===== config.mk =====
export PLATFORM = ihp-sg13g2
export DESIGN_NAME = multicycle_control_flat
export DESIGN_NICKNAME = d
export VERILOG_FILES = /design/src/rtl/multicycle_control_pkg.sv /design/src/rtl/multicycle_control_if.sv /design/src/rtl/multicycle_control_opcode_class_decoder.sv /design/src/rtl/multicycle_control.sv /design/src/flat_wrapper.sv
export SDC_FILE = /design/constraint.sdc
export NUM_CORES = 1
export LEC_CHECK = 0
export ABC_AREA = 1
export BUFFER_PORTS_ARGS = -buffer_cell sg13g2_buf_2
export CAP_MARGIN = 5
export CELL_PAD_IN_SITES_DETAIL_PLACEMENT = 1
export CELL_PAD_IN_SITES_GLOBAL_PLACEMENT = 1
export CORE_MARGIN = 30
export CORE_UTILIZATION = 35
export CTS_BUF_LIST = sg13g2_buf_4 sg13g2_buf_8
export CTS_CLUSTER_SIZE = 6
export DETAILED_ROUTE_END_ITERATION = 8
export PLACE_DENSITY = 0.7
export SLEW_MARGIN = 20
export SYNTH_ARGS = -nofsm -noshare
export SYNTH_HDL_FRONTEND = slang
export SYNTH_SLANG_ARGS = --single-unit

===== constraint.sdc =====
create_clock -name clk -period 0.9 [get_ports clk]
set_input_delay 0.09 -clock clk [delete_from_list [all_inputs] [get_ports clk]]
set_output_delay 0.09 -clock clk [all_outputs]
set_load 0.01 [all_outputs]

===== src/rtl/multicycle_control_pkg.sv =====
// ---------------------------------------------------------------------------
// multicycle_control_pkg
//   Shared types for the multicycle main control FSM. It holds the state
//   enum, the default opcode encodings, the datapath mux/ALU encodings, the
//   one-hot opcode class, and the control word that each state decodes to.
// ---------------------------------------------------------------------------
package multicycle_control_pkg;

  localparam int         DEF_OPCODE_W    = 8;
  localparam logic [7:0] DEF_OPCODE_MASK = 8'h3F;
  localparam logic [7:0] DEF_OP_RTYPE    = 8'h2D;
  localparam logic [7:0] DEF_OP_LW       = 8'h2E;
  localparam logic [7:0] DEF_OP_SW       = 8'h2F;
  localparam logic [7:0] DEF_OP_J        = 8'h30;
  localparam logic [7:0] DEF_OP_BEQ      = 8'h31;
  localparam logic [7:0] DEF_OP_BNE      = 8'h32;
  localparam logic [7:0] DEF_OP_ADDI     = 8'h33;

  // Encodings 14 and 15 are unused. The next-state logic sends them to S_TRAP.
  typedef enum logic [3:0] {
    S_RESET, S_FETCH, S_DECODE, S_MEM_ADDR, S_MEM_RD, S_MEM_WB, S_MEM_WR,
    S_EXEC, S_ALU_WB, S_ADDI_WB, S_BEQ, S_BNE, S_JUMP, S_TRAP
  } state_e;

  typedef enum logic [1:0] {ALU_ADD = 2'b00, ALU_SUB = 2'b01, ALU_FUNCT = 2'b10} alu_op_e;

  typedef enum logic [1:0] {
    SRCB_RT = 2'b00, SRCB_FOUR = 2'b01, SRCB_IMM = 2'b10, SRCB_IMM_SH2 = 2'b11
  } alu_src_b_e;

  typedef enum logic [1:0] {
    PCSRC_ALU = 2'b00, PCSRC_ALUOUT = 2'b01, PCSRC_JUMP = 2'b10
  } pc_source_e;

  // This is the only part of the opcode class that is still needed after
  // DECODE. MEM_ADDR uses it to choose between LW, SW and ADDI.
  typedef enum logic [1:0] {MEM_CLS_NONE, MEM_CLS_LW, MEM_CLS_SW, MEM_CLS_ADDI} mem_cls_e;

  typedef struct packed {
    logic rtype;
    logic lw;
    logic sw;
    logic addi;
    logic beq;
    logic bne;
    logic j;
    logic illegal;
  } op_class_t;

  // ready_gated marks states where pc_write, ir_write and instr_done take
  // effect only in the cycle that mem_ready is high.
  typedef struct packed {
    logic       pc_write;
    logic       pc_write_cond;
    logic       pc_write_cond_ne;
    logic       i_or_d;
    logic       mem_read;
    logic       mem_write;
    logic       ir_write;
    logic       mem_to_reg;
    logic       reg_dest;
    logic       reg_write;
    logic       alu_src_a;
    alu_src_b_e alu_src_b;
    alu_op_e    alu_op;
    pc_source_e pc_source;
    logic       instr_done;
    logic       illegal;
    logic       ready_gated;
  } ctrl_t;

  // Moore control word for each state. Every field that a state does not
  // name stays 0.
  function automatic ctrl_t state_ctrl(state_e s);
    ctrl_t c;
    c = '0;
    case (s)
      S_FETCH: begin
        c.mem_read    = 1'b1;
        c.ir_write    = 1'b1;
        c.pc_write    = 1'b1;
        c.alu_src_b   = SRCB_FOUR;
        c.ready_gated = 1'b1;
      end
      S_DECODE:   c.alu_src_b = SRCB_IMM_SH2;
      S_MEM_ADDR: begin
        c.alu_src_a = 1'b1;
        c.alu_src_b = SRCB_IMM;
      end
      S_MEM_RD: begin
        c.mem_read = 1'b1;
        c.i_or_d   = 1'b1;
      end
      S_MEM_WB: begin
        c.reg_write  = 1'b1;
        c.mem_to_reg = 1'b1;
        c.instr_done = 1'b1;
      end
      S_MEM_WR: begin
        c.mem_write   = 1'b1;
        c.i_or_d      = 1'b1;
        c.instr_done  = 1'b1;
        c.ready_gated = 1'b1;
      end
      S_EXEC: begin
        c.alu_src_a = 1'b1;
        c.alu_op    = ALU_FUNCT;
      end
      S_ALU_WB: begin
        c.reg_write  = 1'b1;
        c.reg_dest   = 1'b1;
        c.instr_done = 1'b1;
      end
      S_ADDI_WB: begin
        c.reg_write  = 1'b1;
        c.instr_done = 1'b1;
      end
      S_BEQ, S_BNE: begin
        c.alu_src_a        = 1'b1;
        c.alu_op           = ALU_SUB;
        c.pc_source        = PCSRC_ALUOUT;
        c.pc_write_cond    = (s == S_BEQ);
        c.pc_write_cond_ne = (s == S_BNE);
        c.instr_done       = 1'b1;
      end
      S_JUMP: begin
        c.pc_write   = 1'b1;
        c.pc_source  = PCSRC_JUMP;
        c.instr_done = 1'b1;
      end
      S_TRAP:  c.illegal = 1'b1;
      default: c = '0;
    endcase
    return c;
  endfunction

endpackage


===== src/rtl/multicycle_control_if.sv =====
// ---------------------------------------------------------------------------
// multicycle_control_if
//   Bus between the main control FSM and the multicycle datapath.
//   The datapath side drives:   opcode (from IR) and mem_ready.
//   The control side drives:    pc_write, pc_write_cond, pc_write_cond_ne,
//                               i_or_d, mem_read, mem_write, ir_write,
//                               mem_to_reg, reg_dest, reg_write, alu_src_a,
//                               alu_src_b, alu_op, pc_source, instr_done,
//                               illegal.
//   The master modport belongs to the controller. The slave modport belongs
//   to the datapath.
// ---------------------------------------------------------------------------
interface multicycle_control_if #(
  parameter int OPCODE_W = 8
) ();
  logic [OPCODE_W-1:0] opcode;
  logic                mem_ready;
  logic                pc_write;
  logic                pc_write_cond;
  logic                pc_write_cond_ne;
  logic                i_or_d;
  logic                mem_read;
  logic                mem_write;
  logic                ir_write;
  logic                mem_to_reg;
  logic                reg_dest;
  logic                reg_write;
  logic                alu_src_a;
  logic [1:0]          alu_src_b;
  logic [1:0]          alu_op;
  logic [1:0]          pc_source;
  logic                instr_done;
  logic                illegal;

  modport master (
    input  opcode, mem_ready,
    output pc_write, pc_write_cond, pc_write_cond_ne, i_or_d, mem_read,
           mem_write, ir_write, mem_to_reg, reg_dest, reg_write, alu_src_a,
           alu_src_b, alu_op, pc_source, instr_done, illegal
  );

  modport slave (
    output opcode, mem_ready,
    input  pc_write, pc_write_cond, pc_write_cond_ne, i_or_d, mem_read,
           mem_write, ir_write, mem_to_reg, reg_dest, reg_write, alu_src_a,
           alu_src_b, alu_op, pc_source, instr_done, illegal
  );
endinterface


===== src/rtl/multicycle_control_opcode_class_decoder.sv =====
// ---------------------------------------------------------------------------
// opcode_class_decoder
//   Combinational decoder that turns an opcode into a one-hot instruction
//   class. Opcode bits outside OPCODE_MASK are ignored. If no encoding
//   matches, the class is illegal.
//   Ports: opcode (in, OPCODE_W), op_class (out, op_class_t).
// ---------------------------------------------------------------------------
module opcode_class_decoder
  import multicycle_control_pkg::*;
#(
  parameter int                  OPCODE_W    = DEF_OPCODE_W,
  parameter logic [OPCODE_W-1:0] OPCODE_MASK = DEF_OPCODE_MASK,
  parameter logic [OPCODE_W-1:0] OP_RTYPE    = DEF_OP_RTYPE,
  parameter logic [OPCODE_W-1:0] OP_LW       = DEF_OP_LW,
  parameter logic [OPCODE_W-1:0] OP_SW       = DEF_OP_SW,
  parameter logic [OPCODE_W-1:0] OP_J        = DEF_OP_J,
  parameter logic [OPCODE_W-1:0] OP_BEQ      = DEF_OP_BEQ,
  parameter logic [OPCODE_W-1:0] OP_BNE      = DEF_OP_BNE,
  parameter logic [OPCODE_W-1:0] OP_ADDI     = DEF_OP_ADDI
) (
  input  logic [OPCODE_W-1:0] opcode,
  output op_class_t           op_class
);

  logic [OPCODE_W-1:0] masked;

  assign masked = opcode & OPCODE_MASK;

  // The reference encodings are masked as well, so an encoding parameter may
  // carry don't-care upper bits.
  assign op_class.rtype   = (masked == (OP_RTYPE & OPCODE_MASK));
  assign op_class.lw      = (masked == (OP_LW    & OPCODE_MASK));
  assign op_class.sw      = (masked == (OP_SW    & OPCODE_MASK));
  assign op_class.addi    = (masked == (OP_ADDI  & OPCODE_MASK));
  assign op_class.beq     = (masked == (OP_BEQ   & OPCODE_MASK));
  assign op_class.bne     = (masked == (OP_BNE   & OPCODE_MASK));
  assign op_class.j       = (masked == (OP_J     & OPCODE_MASK));
  assign op_class.illegal = ~(op_class.rtype | op_class.lw | op_class.sw |
                              op_class.addi | op_class.beq | op_class.bne |
                              op_class.j);

endmodule


===== src/rtl/multicycle_control.sv =====
// ---------------------------------------------------------------------------
// multicycle_control
//   Main control FSM for the multicycle Extended-MIPS core. For each
//   instruction it steps through FETCH, DECODE, EXECUTE, MEM and WRITEBACK.
//   It stalls on the memory ready handshake and traps on unknown opcodes.
//   Ports: clk    rising-edge clock
//          reset  asynchronous, active-high
//          bus    multicycle_control_if.master: opcode and mem_ready in,
//                 datapath control strobes and selects out
// ---------------------------------------------------------------------------
module multicycle_control
  import multicycle_control_pkg::*;
#(
  parameter int                  OPCODE_W    = DEF_OPCODE_W,
  parameter logic [OPCODE_W-1:0] OPCODE_MASK = DEF_OPCODE_MASK,
  parameter logic [OPCODE_W-1:0] OP_RTYPE    = DEF_OP_RTYPE,
  parameter logic [OPCODE_W-1:0] OP_LW       = DEF_OP_LW,
  parameter logic [OPCODE_W-1:0] OP_SW       = DEF_OP_SW,
  parameter logic [OPCODE_W-1:0] OP_J        = DEF_OP_J,
  parameter logic [OPCODE_W-1:0] OP_BEQ      = DEF_OP_BEQ,
  parameter logic [OPCODE_W-1:0] OP_BNE      = DEF_OP_BNE,
  parameter logic [OPCODE_W-1:0] OP_ADDI     = DEF_OP_ADDI
) (
  input  logic                 clk,
  input  logic                 reset,
  multicycle_control_if.master bus
);

  state_e    state;
  state_e    next_state;
  mem_cls_e  mem_cls;
  mem_cls_e  dec_mem_cls;
  ctrl_t     ctrl_q;
  op_class_t op_class;
  logic      ready_ok;

  opcode_class_decoder #(
    .OPCODE_W   (OPCODE_W),
    .OPCODE_MASK(OPCODE_MASK),
    .OP_RTYPE   (OP_RTYPE),
    .OP_LW      (OP_LW),
    .OP_SW      (OP_SW),
    .OP_J       (OP_J),
    .OP_BEQ     (OP_BEQ),
    .OP_BNE     (OP_BNE),
    .OP_ADDI    (OP_ADDI)
  ) u_opcode_class_decoder (
    .opcode  (bus.opcode),
    .op_class(op_class)
  );

  always_comb begin
    // NOTE: assign a default before any branch so that every path of a
    // combinational block drives every variable. Without it a latch is
    // inferred.
    dec_mem_cls = MEM_CLS_NONE;
    if (op_class.lw)        dec_mem_cls = MEM_CLS_LW;
    else if (op_class.sw)   dec_mem_cls = MEM_CLS_SW;
    else if (op_class.addi) dec_mem_cls = MEM_CLS_ADDI;
  end

  always_comb begin
    next_state = S_TRAP;
    case (state)
      S_RESET:  next_state = S_FETCH;
      S_FETCH:  next_state = bus.mem_ready ? S_DECODE : S_FETCH;
      S_DECODE: begin
        if (op_class.rtype)                                 next_state = S_EXEC;
        else if (op_class.lw | op_class.sw | op_class.addi) next_state = S_MEM_ADDR;
        else if (op_class.beq)                              next_state = S_BEQ;
        else if (op_class.bne)                              next_state = S_BNE;
        else if (op_class.j)                                next_state = S_JUMP;
        else                                                next_state = S_TRAP;
      end
      // Branch on the class latched in DECODE. The opcode is not read again,
      // because IR may already be changing.
      S_MEM_ADDR: begin
        case (mem_cls)
          MEM_CLS_LW:   next_state = S_MEM_RD;
          MEM_CLS_SW:   next_state = S_MEM_WR;
          MEM_CLS_ADDI: next_state = S_ADDI_WB;
          default:      next_state = S_TRAP;
        endcase
      end
      S_MEM_RD:  next_state = bus.mem_ready ? S_MEM_WB : S_MEM_RD;
      S_MEM_WR:  next_state = bus.mem_ready ? S_FETCH : S_MEM_WR;
      S_EXEC:    next_state = S_ALU_WB;
      S_MEM_WB, S_ALU_WB, S_ADDI_WB, S_BEQ, S_BNE, S_JUMP: next_state = S_FETCH;
      S_TRAP:    next_state = S_TRAP;
      default:   next_state = S_TRAP;
    endcase
  end

  // The control word is registered from next_state, so the outputs come
  // straight from flops. An asynchronous reset clears them in the same cycle.
  always_ff @(posedge clk or posedge reset) begin
    if (reset) begin
      state   <= S_RESET;
      mem_cls <= MEM_CLS_NONE;
      ctrl_q  <= '0;
    end else begin
      // NOTE: state registers use non-blocking assignment. Every flop then
      // samples the values from before the edge, whatever the statement order.
      state  <= next_state;
      ctrl_q <= state_ctrl(next_state);
      if (state == S_DECODE) mem_cls <= dec_mem_cls;
    end
  end

  assign ready_ok = ~ctrl_q.ready_gated | bus.mem_ready;

  assign bus.pc_write         = ctrl_q.pc_write & ready_ok;
  assign bus.ir_write         = ctrl_q.ir_write & ready_ok;
  assign bus.instr_done       = ctrl_q.instr_done & ready_ok;
  assign bus.pc_write_cond    = ctrl_q.pc_write_cond;
  assign bus.pc_write_cond_ne = ctrl_q.pc_write_cond_ne;
  assign bus.i_or_d           = ctrl_q.i_or_d;
  assign bus.mem_read         = ctrl_q.mem_read;
  assign bus.mem_write        = ctrl_q.mem_write;
  assign bus.mem_to_reg       = ctrl_q.mem_to_reg;
  assign bus.reg_dest         = ctrl_q.reg_dest;
  assign bus.reg_write        = ctrl_q.reg_write;
  assign bus.alu_src_a        = ctrl_q.alu_src_a;
  assign bus.alu_src_b        = ctrl_q.alu_src_b;
  assign bus.alu_op           = ctrl_q.alu_op;
  assign bus.pc_source        = ctrl_q.pc_source;
  assign bus.illegal          = ctrl_q.illegal;

endmodule


===== src/flat_wrapper.sv =====
// flat-port wrapper written by rule: the top's interface ports become plain ports
module multicycle_control_flat import multicycle_control_pkg::*;
#(
  parameter int                  OPCODE_W    = DEF_OPCODE_W,
  parameter logic [OPCODE_W-1:0] OPCODE_MASK = DEF_OPCODE_MASK,
  parameter logic [OPCODE_W-1:0] OP_RTYPE    = DEF_OP_RTYPE,
  parameter logic [OPCODE_W-1:0] OP_LW       = DEF_OP_LW,
  parameter logic [OPCODE_W-1:0] OP_SW       = DEF_OP_SW,
  parameter logic [OPCODE_W-1:0] OP_J        = DEF_OP_J,
  parameter logic [OPCODE_W-1:0] OP_BEQ      = DEF_OP_BEQ,
  parameter logic [OPCODE_W-1:0] OP_BNE      = DEF_OP_BNE,
  parameter logic [OPCODE_W-1:0] OP_ADDI     = DEF_OP_ADDI
)
  (clk, reset, bus_opcode, bus_mem_ready, bus_pc_write, bus_pc_write_cond, bus_pc_write_cond_ne, bus_i_or_d, bus_mem_read, bus_mem_write, bus_ir_write, bus_mem_to_reg, bus_reg_dest, bus_reg_write, bus_alu_src_a, bus_alu_src_b, bus_alu_op, bus_pc_source, bus_instr_done, bus_illegal);
  multicycle_control_if #(.OPCODE_W(OPCODE_W)) bus_i ();
  input  logic clk;
  input  logic reset;
  input wire logic [$bits(bus_i.opcode)-1:0] bus_opcode;
  input wire logic [$bits(bus_i.mem_ready)-1:0] bus_mem_ready;
  output wire logic [$bits(bus_i.pc_write)-1:0] bus_pc_write;
  output wire logic [$bits(bus_i.pc_write_cond)-1:0] bus_pc_write_cond;
  output wire logic [$bits(bus_i.pc_write_cond_ne)-1:0] bus_pc_write_cond_ne;
  output wire logic [$bits(bus_i.i_or_d)-1:0] bus_i_or_d;
  output wire logic [$bits(bus_i.mem_read)-1:0] bus_mem_read;
  output wire logic [$bits(bus_i.mem_write)-1:0] bus_mem_write;
  output wire logic [$bits(bus_i.ir_write)-1:0] bus_ir_write;
  output wire logic [$bits(bus_i.mem_to_reg)-1:0] bus_mem_to_reg;
  output wire logic [$bits(bus_i.reg_dest)-1:0] bus_reg_dest;
  output wire logic [$bits(bus_i.reg_write)-1:0] bus_reg_write;
  output wire logic [$bits(bus_i.alu_src_a)-1:0] bus_alu_src_a;
  output wire logic [$bits(bus_i.alu_src_b)-1:0] bus_alu_src_b;
  output wire logic [$bits(bus_i.alu_op)-1:0] bus_alu_op;
  output wire logic [$bits(bus_i.pc_source)-1:0] bus_pc_source;
  output wire logic [$bits(bus_i.instr_done)-1:0] bus_instr_done;
  output wire logic [$bits(bus_i.illegal)-1:0] bus_illegal;
  assign bus_i.opcode = bus_opcode;
  assign bus_i.mem_ready = bus_mem_ready;
  assign bus_pc_write = bus_i.pc_write;
  assign bus_pc_write_cond = bus_i.pc_write_cond;
  assign bus_pc_write_cond_ne = bus_i.pc_write_cond_ne;
  assign bus_i_or_d = bus_i.i_or_d;
  assign bus_mem_read = bus_i.mem_read;
  assign bus_mem_write = bus_i.mem_write;
  assign bus_ir_write = bus_i.ir_write;
  assign bus_mem_to_reg = bus_i.mem_to_reg;
  assign bus_reg_dest = bus_i.reg_dest;
  assign bus_reg_write = bus_i.reg_write;
  assign bus_alu_src_a = bus_i.alu_src_a;
  assign bus_alu_src_b = bus_i.alu_src_b;
  assign bus_alu_op = bus_i.alu_op;
  assign bus_pc_source = bus_i.pc_source;
  assign bus_instr_done = bus_i.instr_done;
  assign bus_illegal = bus_i.illegal;
  multicycle_control #(.OPCODE_W(OPCODE_W), .OPCODE_MASK(OPCODE_MASK), .OP_RTYPE(OP_RTYPE), .OP_LW(OP_LW), .OP_SW(OP_SW), .OP_J(OP_J), .OP_BEQ(OP_BEQ), .OP_BNE(OP_BNE), .OP_ADDI(OP_ADDI)) u_core (.clk(clk), .reset(reset), .bus(bus_i));
endmodule

==> flow_metrics.tcl, run 1 <==
set metrics [dict create \
    yosysWarnings 1 \
    synth.area.top_cells "dfrbpq_1 52%, nand2_1 8.7%, nor2_1 7.1%, inv_1 6.8%, nand2_2 5.1%" \
    first_iter_violations 81 \
    ir_worst_vdd_mv 4.54 \
    htreeDepth 2 \
    violations "setup timing" \
    setup_violations 18 \
    fill_cells 493 \
    clk_pin_slew_ns 0.05 \
    clock_skew_ns 0.00346 \
    synth.net_count 176 \
    wl_per_cell_um 22.2 \
    final_nets 260 \
    numCtsBuffers 5 \
    synth.top_cell.area_share_pct 52.4 \
    taps 0 \
    synth_cells 165 \
    p_leak_uw 0.192 \
    dieArea_mm2 0.0201 \
    initial_core_util_pct 36.3 \
    drtPass1Iterations 4 \
    max-slew-margin-rel_pct 93.0 \
    via_per_inst 4.86 \
    ioPinCount 30 \
    drv_cap 0 \
    antenna_found_initial 0 \
    fmax_mhz 855 \
    vias 1216 \
    hold_viol_final 0 \
    critPathKind "flip-flop to flip-flop" \
    design.core.area_mm2 0.00644 \
    netlist_area_mm2 0.00234 \
    grt_pass1_wl_um 8270 \
    port_buffers 27 \
    finalCritPeriodShare_pct 130 \
    rows 21 \
    synth_seq_cells 25 \
    power_density_mw_per_mm2 635 \
    wirelength_um 5560 \
    clk_latency_ns 0.19 \
    overflow 0 \
    ys_types 20 \
    cts_buffer_depth 2 \
    largestRegisters "u_core.ctrl_q: 4 flops, u_core.state: 4 flops" \
    crit_path_max_fanout 4 \
    post-place-cells 228 \
    whs_ns 0.186 \
    worst_slew_pin_slew_ns 0.174 \
    drc_errors 0 \
    cts_tree "built" \
    hold_class "input pin to flip-flop" \
    status "finished, violations left" \
    layout_min_cycle_time_ns 1.17 \
    setup_tns_ns -3.58 \
    final_util_pct 48.7 \
    pre_cts_slack_ns -0.253 \
    synth_top_area_cell "dfrbpq_1" \
    grt_max_degree 9 \
    cts.sinks 25 \
    die_w_um 142 \
    drv_fanout 0 \
    worstPathArrival_ns 1.25 \
    fin_cells 250 \
    yosysSeqAreaShare_pct 52.4 \
    die_y_um 142 \
    grt.total_usage_pct 3.76 \
    fin_ws_ns -0.269 \
    synth_area_per_cell_um2 14.2 \
    drive_above_1_share_pct 34.0 \
    holdBufCountCts 0 \
    grt_pass1_vias 1260 \
    slew_viol_final 0 \
    worstPathRequired_ns 0.98 \
    rsz0062_at_grt "yes" \
    syn_to_final_growth_pct 34.3 \
    worst_setup_path_end_kind "flip-flop" \
    root_buffer "buf_4" \
    postRouteAntennaNets 0 \
    gp_congestion 0.489 \
    dp_hpwl_um 4340 \
    crit_path_start_kind "flip-flop" \
    n_antenna_cell 0 \
]
worst max-delay path, cell delays in order, from the launching register on:
cell and delay, ns:
dfrbpq_1 0.21, buf_1 0.09, nand2_1 0.08, nand2_1 0.06
nand2_1 0.07, nor2_2 0.08, nor2b_2 0.16, nand3_1 0.17
nand2_1 0.07, nor2b_1 0.05, nand2_1 0.03
cell type report:
cell class	count	area [µm²]	share of cell area [%]
multi-input combinational	101	945	30.2
clock buffer	5	72.6	2.31
clock inverter	3	16.3	0.521
inverter	33	209	6.66
sequential	25	1230	39.3
timing repair buffer	83	660	21.1
placed cells by master (no fill, tap or decap), types with 4 or more instances in the layout:
cell / synthesis / layout
buf_1: 6 / 51
buf_2: 0 / 32
nand2_1: 28 / 26
inv_1: 29 / 26
dfrbpq_1: 25 / 21
nor2_1: 23 / 16
nor2_2: 7 / 14
nand2_2: 11 / 13
inv_2: 3 / 7
a21oi_1: 7 / 5
nand3_1: 5 / 5
buf_4: 0 / 5
nor2b_1: 4 / 4
o21ai_1: 4 / 4
dfrbpq_2: 0 / 4
worst paths after layout:
kind | to | depth (start not counted) | start | slack [ns]
worst min-delay path | u_core.mem_cls[0]$_DFFE_PP0P_ | 4 | bus_opcode[1] | 0.19
worst min register to register | u_core.mem_cls[1]$_DFFE_PP0P_ | 3 | u_core.mem_cls[1]$_DFFE_PP0P_ | 0.39
worst max register to register | u_core.ctrl_q[2]$_DFF_PP0_ | 10 | u_core.mem_cls[1]$_DFFE_PP0P_ | -0.27
min in group asynchronous | u_core.ctrl_q[2]$_DFF_PP0_ | 2 | reset | 0.24
worst max-delay path | u_core.ctrl_q[2]$_DFF_PP0_ | 10 | u_core.mem_cls[1]$_DFFE_PP0P_ | -0.27
max in group asynchronous | u_core.bus.illegal$_DFF_PP0_ | 3 | reset | 0.45
through the flow:
step	instance area, µm²	total power, µW
after floorplan	2350	1510
after global placement	2860	1540
after detailed placement	2860	1550
after CTS	3070	2010
after global routing	3140	2050
final	3140	1990
layer usage:
layer | track usage [%] | wire (µm) | up-vias
Metal1 | - | - | 678
Metal2 | 10.4 | 3390 | 521
Metal3 | 5.25 | 2030 | 17
Metal4 | 0 | 139 | 0
Metal5 | 0 | 0 | -
what timing repair did:
item | 4_1_cts | 5_1_grt
pin swaps | 5 | 10
setup endpoints to repair | 17 | 20
setup buffers | 9 | 9
gates resized for setup | 15 | 8
gates cloned | 0 | 0
cells by family (layout without fill, tap and decap cells):
| group | Yosys count | after routing | synth area share (%) |
|---|---|---|---|
| compound gates | 12 | 12 | 4.74 |
| buf+inv | 39 | 124 | 10.0 |
| xor+xnor | 1 | 1 | 0.622 |
| simple gates | 88 | 88 | 32.2 |
| flops | 25 | 25 | 52.4 |
power by group:
part	total (µW)	internal [µW]	switching (µW)
registers	1460	1460	0
clock network	463	216	247
logic	70.9	27.3	43.6
total	1990	1700	290
cells in the mapped netlist (all sizes together):
cell / n
buf: 6
nor3: 3
nor2: 30
nand2b: 3
nand3: 5
nor2b: 6
a22oi: 1
nor4: 1
dfrbpq: 25
a21oi: 7
xor2: 1
nand3b: 1
nand2: 39
inv: 33
o21ai: 4
Note: power is estimated with default switching activity, not from simulation.
==> run 2, diff against run 1 <==
--- a/config.mk
+++ b/config.mk
@@ -15,7 +15,7 @@
 export CTS_BUF_LIST = sg13g2_buf_4 sg13g2_buf_8
 export CTS_CLUSTER_SIZE = 6
 export DETAILED_ROUTE_END_ITERATION = 8
-export PLACE_DENSITY = 0.7
+export PLACE_DENSITY = 0.67
 export SLEW_MARGIN = 20
 export SYNTH_ARGS = -nofsm -noshare
 export SYNTH_HDL_FRONTEND = slang
==> constraint.sdc (replaced) <==
create_clock -name clk -period 1.2 [get_ports clk]
set_input_delay 0.12 -clock clk [delete_from_list [all_inputs] [get_ports clk]]
set_output_delay 0.12 -clock clk [all_outputs]
set_load 0.01 [all_outputs]
==> flow_metrics.tcl, run 2 (same netlist as run 1, synthesis figures left out) <==
set metrics [dict create \
    p_leak_uw 0.210 \
    slew_viol_final 0 \
    largestRegisters "u_core.ctrl_q: 4 flops, u_core.state: 4 flops" \
    grt_pass1_wl_um 7320 \
    cts_tree "built" \
    comb_power_share_pct 3.0 \
    port_buffers 27 \
    crit_path_max_fanout 4 \
    clk_pin_slew_ns 0.05 \
    grt_max_degree 9 \
    layout_min_cycle_time_ns 1.18 \
    via_per_inst 5.09 \
    p_int_uw 1270 \
    power_density_mw_per_mm2 512 \
    worstPathArrival_ns 1.26 \
    layout_common_cells "29 x buf_2, 28 x inv_1, 26 x nand2_1" \
    final_nets 231 \
    gp_congestion 0.482 \
    p_sw_uw 217 \
    mostFrequentLayoutCell "buf_2" \
    syn_to_final_growth_pct 24.5 \
    rows 21 \
    die_y_um 142 \
    initial_core_util_pct 36.3 \
    postRouteAntennaNets 0 \
    cts_buffer_depth 2 \
    drive_above_1_share_pct 35.3 \
    cpPeakStageDelay_ns 0.21 \
    holdBufCountCts 0 \
    max-slew-margin-rel_pct 91.6 \
    worst_setup_path_end_kind "flip-flop" \
    setup_violations 0 \
    drv_fanout 0 \
    overflow 0 \
    cts.sinks 25 \
    drc_errors 0 \
    numCtsBuffers 5 \
    fmax_mhz 848 \
    grt_pass1_vias 1132 \
    final_util_pct 45.1 \
    drv_cap 0 \
    rsz0062_at_grt "yes" \
    worst_slew_pin_slew_ns 0.211 \
    die_w_um 142 \
    crit_path_cell_trace "nor2_2, buf_1, buf_2, a21oi_2, o21ai_1, nor2_2, nor2_2, inv_2, nor2_2, nor2b_2, nand2_1" \
    drtPass1Iterations 4 \
    sw_frac_of_total_pct 14.6 \
    crit_path_start_kind "flip-flop" \
    vias 1124 \
    wirelength_um 5200 \
    timing.critical_path.mode_cell "nor2_2" \
    hold_class "input pin to flip-flop" \
    root_buffer "buf_4" \
    dp_hpwl_um 3970 \
    first_iter_violations 37 \
    clock_skew_ns 0.00632 \
    hold_viol_final 0 \
    taps 0 \
    status "completed" \
    finalCritPeriodShare_pct 98.3 \
    clk_latency_ns 0.20 \
    p_clk_share_pct 23.5 \
    dieArea_mm2 0.0201 \
    ir_worst_vdd_mv 5.15 \
    p_total_uw 1490 \
    slowest_stage "dfrbpq_2" \
    fin_cells 221 \
    critPathKind "flip-flop to flip-flop" \
    htreeDepth 2 \
    grt.total_usage_pct 3.28 \
    design.core.area_mm2 0.00644 \
    wl_per_cell_um 23.5 \
    post-place-cells 193 \
    setup_tns_ns 0 \
    worstPathRequired_ns 1.28 \
    ioPinCount 30 \
    n_antenna_cell 0 \
    antenna_found_initial 0 \
    whs_ns 0.190 \
    seq_power_share_pct 73.5 \
]
-- run 2: cell count changes in the layout (fill, tap and decap cells not counted), sizes merged --
cell  previous run  this run
buf             88        59
-- run 2: path summary, 6_finish.rpt --
check / start / end / slack, ns / depth (start not counted)
worst max-delay path: u_core.state[3]$_DFF_PP0_ / u_core.ctrl_q[2]$_DFF_PP0_ / 0.02 / 11
worst min register to register: u_core.mem_cls[0]$_DFFE_PP0P_ / u_core.mem_cls[0]$_DFFE_PP0P_ / 0.33 / 2
max in group asynchronous: reset / u_core.state[2]$_DFF_PP0_ / 0.65 / 3
min in group asynchronous: reset / u_core.bus.pc_write_cond_ne$_DFF_PP0_ / 0.27 / 2
worst min-delay path: bus_opcode[1] / u_core.mem_cls[0]$_DFFE_PP0P_ / 0.19 / 3
worst max register to register: u_core.state[3]$_DFF_PP0_ / u_core.ctrl_q[2]$_DFF_PP0_ / 0.02 / 11
-- run 2: power groups by stage --
stage	sequential (µW)	combinational [µW]	clock (µW)
floorplan	1110	22.4	0
global placement	1110	41.2	0
detailed placement	1110	44.5	0
CTS	1090	44.6	357
global route	1090	50.9	384
finish	1090	44.6	349
-- run 2: worst max-delay path: cells and delay by family (launching register included) --
kind                   cells  cell delay, ns
buffers and inverters      3            0.21
AOI/OAI and AO/OA          2            0.19
DFF                        1            0.21
and+or+nand+nor            6            0.42
-- run 2: area by class of cell --
type / count / area, µm²
Clock buffer: 5 / 72.6
Timing Repair Buffer: 54 / 452
Fill cell: 485 / 3530
Inverter: 33 / 205
Multi-Input combinational cell: 101 / 929
Clock inverter: 3 / 16.3
Sequential cell: 25 / 1230
-- run 2: metrics by stage --
step | instance area [µm²] | worst slack (ns)
after floorplan | 2340 | 0.206
after global placement | 2590 | 0.0237
after detailed placement | 2590 | -0.0294
after CTS | 2710 | 0.00675
after global routing | 2910 | -0.0697
final | 2910 | 0.0204
-- run 2: routing by layer --
| layer | routed length (µm) | track usage (%) |
|---|---|---|
| Metal2 | 3150 | 8.67 |
| Metal3 | 1960 | 4.89 |
| Metal4 | 92 | 0 |
| Metal5 | 0 | 0 |
-- run 2: repair_timing --
| action | CTS | global route |
|---|---|---|
| pin swaps | 2 | 11 |
| hold endpoints to repair | 0 | 0 |
| endpoints found under the setup margin | 4 | 13 |
| gates resized for setup | 2 | 21 |
| setup buffers | 3 | 17 |
==> run 3, diff against run 2 <==
--- a/config.mk
+++ b/config.mk
@@ -15,7 +15,8 @@
 export CTS_BUF_LIST = sg13g2_buf_4 sg13g2_buf_8
 export CTS_CLUSTER_SIZE = 6
 export DETAILED_ROUTE_END_ITERATION = 8
-export PLACE_DENSITY = 0.67
+export PLACE_DENSITY_LB_ADDON = 0.1
+export RECOVER_POWER = 50
 export SLEW_MARGIN = 20
 export SYNTH_ARGS = -nofsm -noshare
 export SYNTH_HDL_FRONTEND = slang
==> flow_metrics.tcl, run 3 (same netlist as run 1, synthesis figures left out) <==
set metrics [dict create \
    status "completed" \
    grt_max_degree 9 \
    wirelength_um 5090 \
    highest_layer "Metal4" \
    worstPathRequired_ns 1.28 \
    drtPass1Iterations 4 \
    overflow 0 \
    slowest_stage "dfrbpq_2" \
    grt.total_usage_pct 3.51 \
    worstPathArrival_ns 1.22 \
    design.core.area_mm2 0.00644 \
    root_buffer "buf_4" \
    setup_tns_ns 0 \
    initial_core_util_pct 36.3 \
    dieArea_mm2 0.0201 \
    die_w_um 142 \
    numCtsBuffers 5 \
    largestRegisters "u_core.ctrl_q: 4 flops, u_core.state: 4 flops" \
    worst_slew_pin_slew_ns 0.234 \
    power_density_mw_per_mm2 514 \
    antenna_found_initial 0 \
    layout_common_cells "30 x inv_1, 27 x buf_1, 25 x buf_2" \
    worst_r2r_endpoint "u_core.bus.mem_read$_DFF_PP0_" \
    fin_cells 220 \
    wl_metal4_um 10 \
    crit_path_cell_trace "nor2_2, inv_2, nor2_2, nand2_2, nand2_2, nor2_2, nor2b_2, buf_2, nor2_2, inv_2, nor2_2, nand2_1, nand2_1" \
    max-slew-margin-rel_pct 90.7 \
    gp_congestion 0.483 \
    whs_ns 0.147 \
    die_y_um 142 \
    hold_depth 3 \
    ir_worst_vdd_mv 5.22 \
    cts_buffer_depth 2 \
    cts_tree "built" \
    drv_fanout 0 \
    ff_latch_area_mm2 0.00123 \
    first_iter_violations 62 \
    layout_min_cycle_time_ns 1.15 \
    finalCritPeriodShare_pct 95.6 \
    metal3_length_um 2130 \
    cpPeakStageDelay_ns 0.20 \
    postRouteAntennaNets 0 \
    metal2_length_um 2960 \
    grt_pass1_vias 1201 \
    fin_ws_ns 0.0530 \
    clk_latency_ns 0.20 \
    crit_path_start_kind "flip-flop" \
    timing.critical_path.mode_cell "nor2_2" \
    via_per_inst 5.07 \
    dp_hpwl_um 4110 \
    hold_class "input pin to flip-flop" \
    final_nets 230 \
    setup_violations 0 \
    worst_setup_path_end_kind "flip-flop" \
    drc_errors 0 \
    post-place-cells 199 \
    syn_to_final_growth_pct 23.8 \
    worstRegToRegCells 13 \
    fill_cells 485 \
    port_buffers 27 \
    pre_cts_slack_ns -0.0104 \
    multi_input_area_um2 938 \
    clock_skew_ns 0.00278 \
    rows 21 \
    drv_cap 0 \
    htreeDepth 2 \
    taps 0 \
    vias 1115 \
    holdPathEnd "u_core.mem_cls[0]$_DFFE_PP0P_" \
    clk_pin_slew_ns 0.05 \
    slew_viol_final 0 \
    hold_viol_final 0 \
    wl_per_cell_um 23.2 \
    grt_pass1_wl_um 7660 \
    ioPinCount 30 \
    drive_above_1_share_pct 34.5 \
    mostFrequentLayoutCell "inv_1" \
    p_leak_uw 0.210 \
    r2r_start "u_core.state[3]$_DFF_PP0_" \
    holdCritStartpoint "bus_opcode[1]" \
    p_total_uw 1490 \
    critPathKind "flip-flop to flip-flop" \
    n_antenna_cell 0 \
    crit_path_max_fanout 3 \
    r2r_slack_ns 0.05 \
    rsz0062_at_grt "yes" \
    fmax_mhz 872 \
    cts.sinks 25 \
]
run 3: cell types whose count changed in the layout (fill, tap and decap cells not counted), sizes merged:
cell,delta
buf,-1
run 3: report_power, final:
part	switching (µW)	internal (µW)	total [µW]
sequential	0	1090	1090
clock	185	162	347
combinational	30.8	15.2	46.0
total	216	1270	1490
run 3: stage by stage:
step / cell area [µm²] / utilization, %
final: 2890 / 44.9
after global routing: 2890 / 44.9
after CTS: 2760 / 42.9
after detailed placement: 2630 / 40.9
after global placement: 2630 / 40.9
after floorplan: 2340 / -
run 3: worst max path at each step:
stage | from | to | slack [ns] | depth (start not counted)
floorplan | u_core.state[0]$_DFF_PP0_ | u_core.ctrl_q[2]$_DFF_PP0_ | 0.21 | 10
global placement | u_core.state[0]$_DFF_PP0_ | u_core.ctrl_q[2]$_DFF_PP0_ | 0.04 | 11
detailed placement | u_core.state[3]$_DFF_PP0_ | u_core.bus.pc_write_cond$_DFF_PP0_ | -0.01 | 10
CTS | u_core.state[1]$_DFF_PP0_ | u_core.bus.pc_write_cond$_DFF_PP0_ | 0.004 | 11
global route | u_core.state[3]$_DFF_PP0_ | u_core.ctrl_q[2]$_DFF_PP0_ | -0.06 | 12
finish | u_core.state[3]$_DFF_PP0_ | u_core.bus.mem_read$_DFF_PP0_ | 0.05 | 13
run 3: critical path: cells and delay by family (launching register included):
family / cells / cell delay [ns]
AND/OR/NAND/NOR: 10 / 0.64
buffers and inverters: 3 / 0.18
flip-flops: 1 / 0.20
run 3: cell type report:
| class | instances | area share [%] |
|---|---|---|
| clock buffer | 5 | 2.51 |
| clock inverter | 3 | 0.565 |
| inverter | 33 | 6.72 |
| sequential | 25 | 42.6 |
| timing repair buffer | 53 | 15.1 |
| multi-input combinational | 101 | 32.5 |
run 3: per-layer routing:
layer | track usage [%] | up-vias
Metal4 | 0 | 0
Metal2 | 8.85 | 493
Metal1 | - | 616
Metal3 | 5.57 | 6
Metal5 | 0 | -
run 3: timing repair:
action | CTS | global route
pin swaps | 2 | 12
resized for setup | 2 | 21
setup buffers | 3 | 10
hold buffers | 0 | 0
setup endpoints to repair | 3 | 15
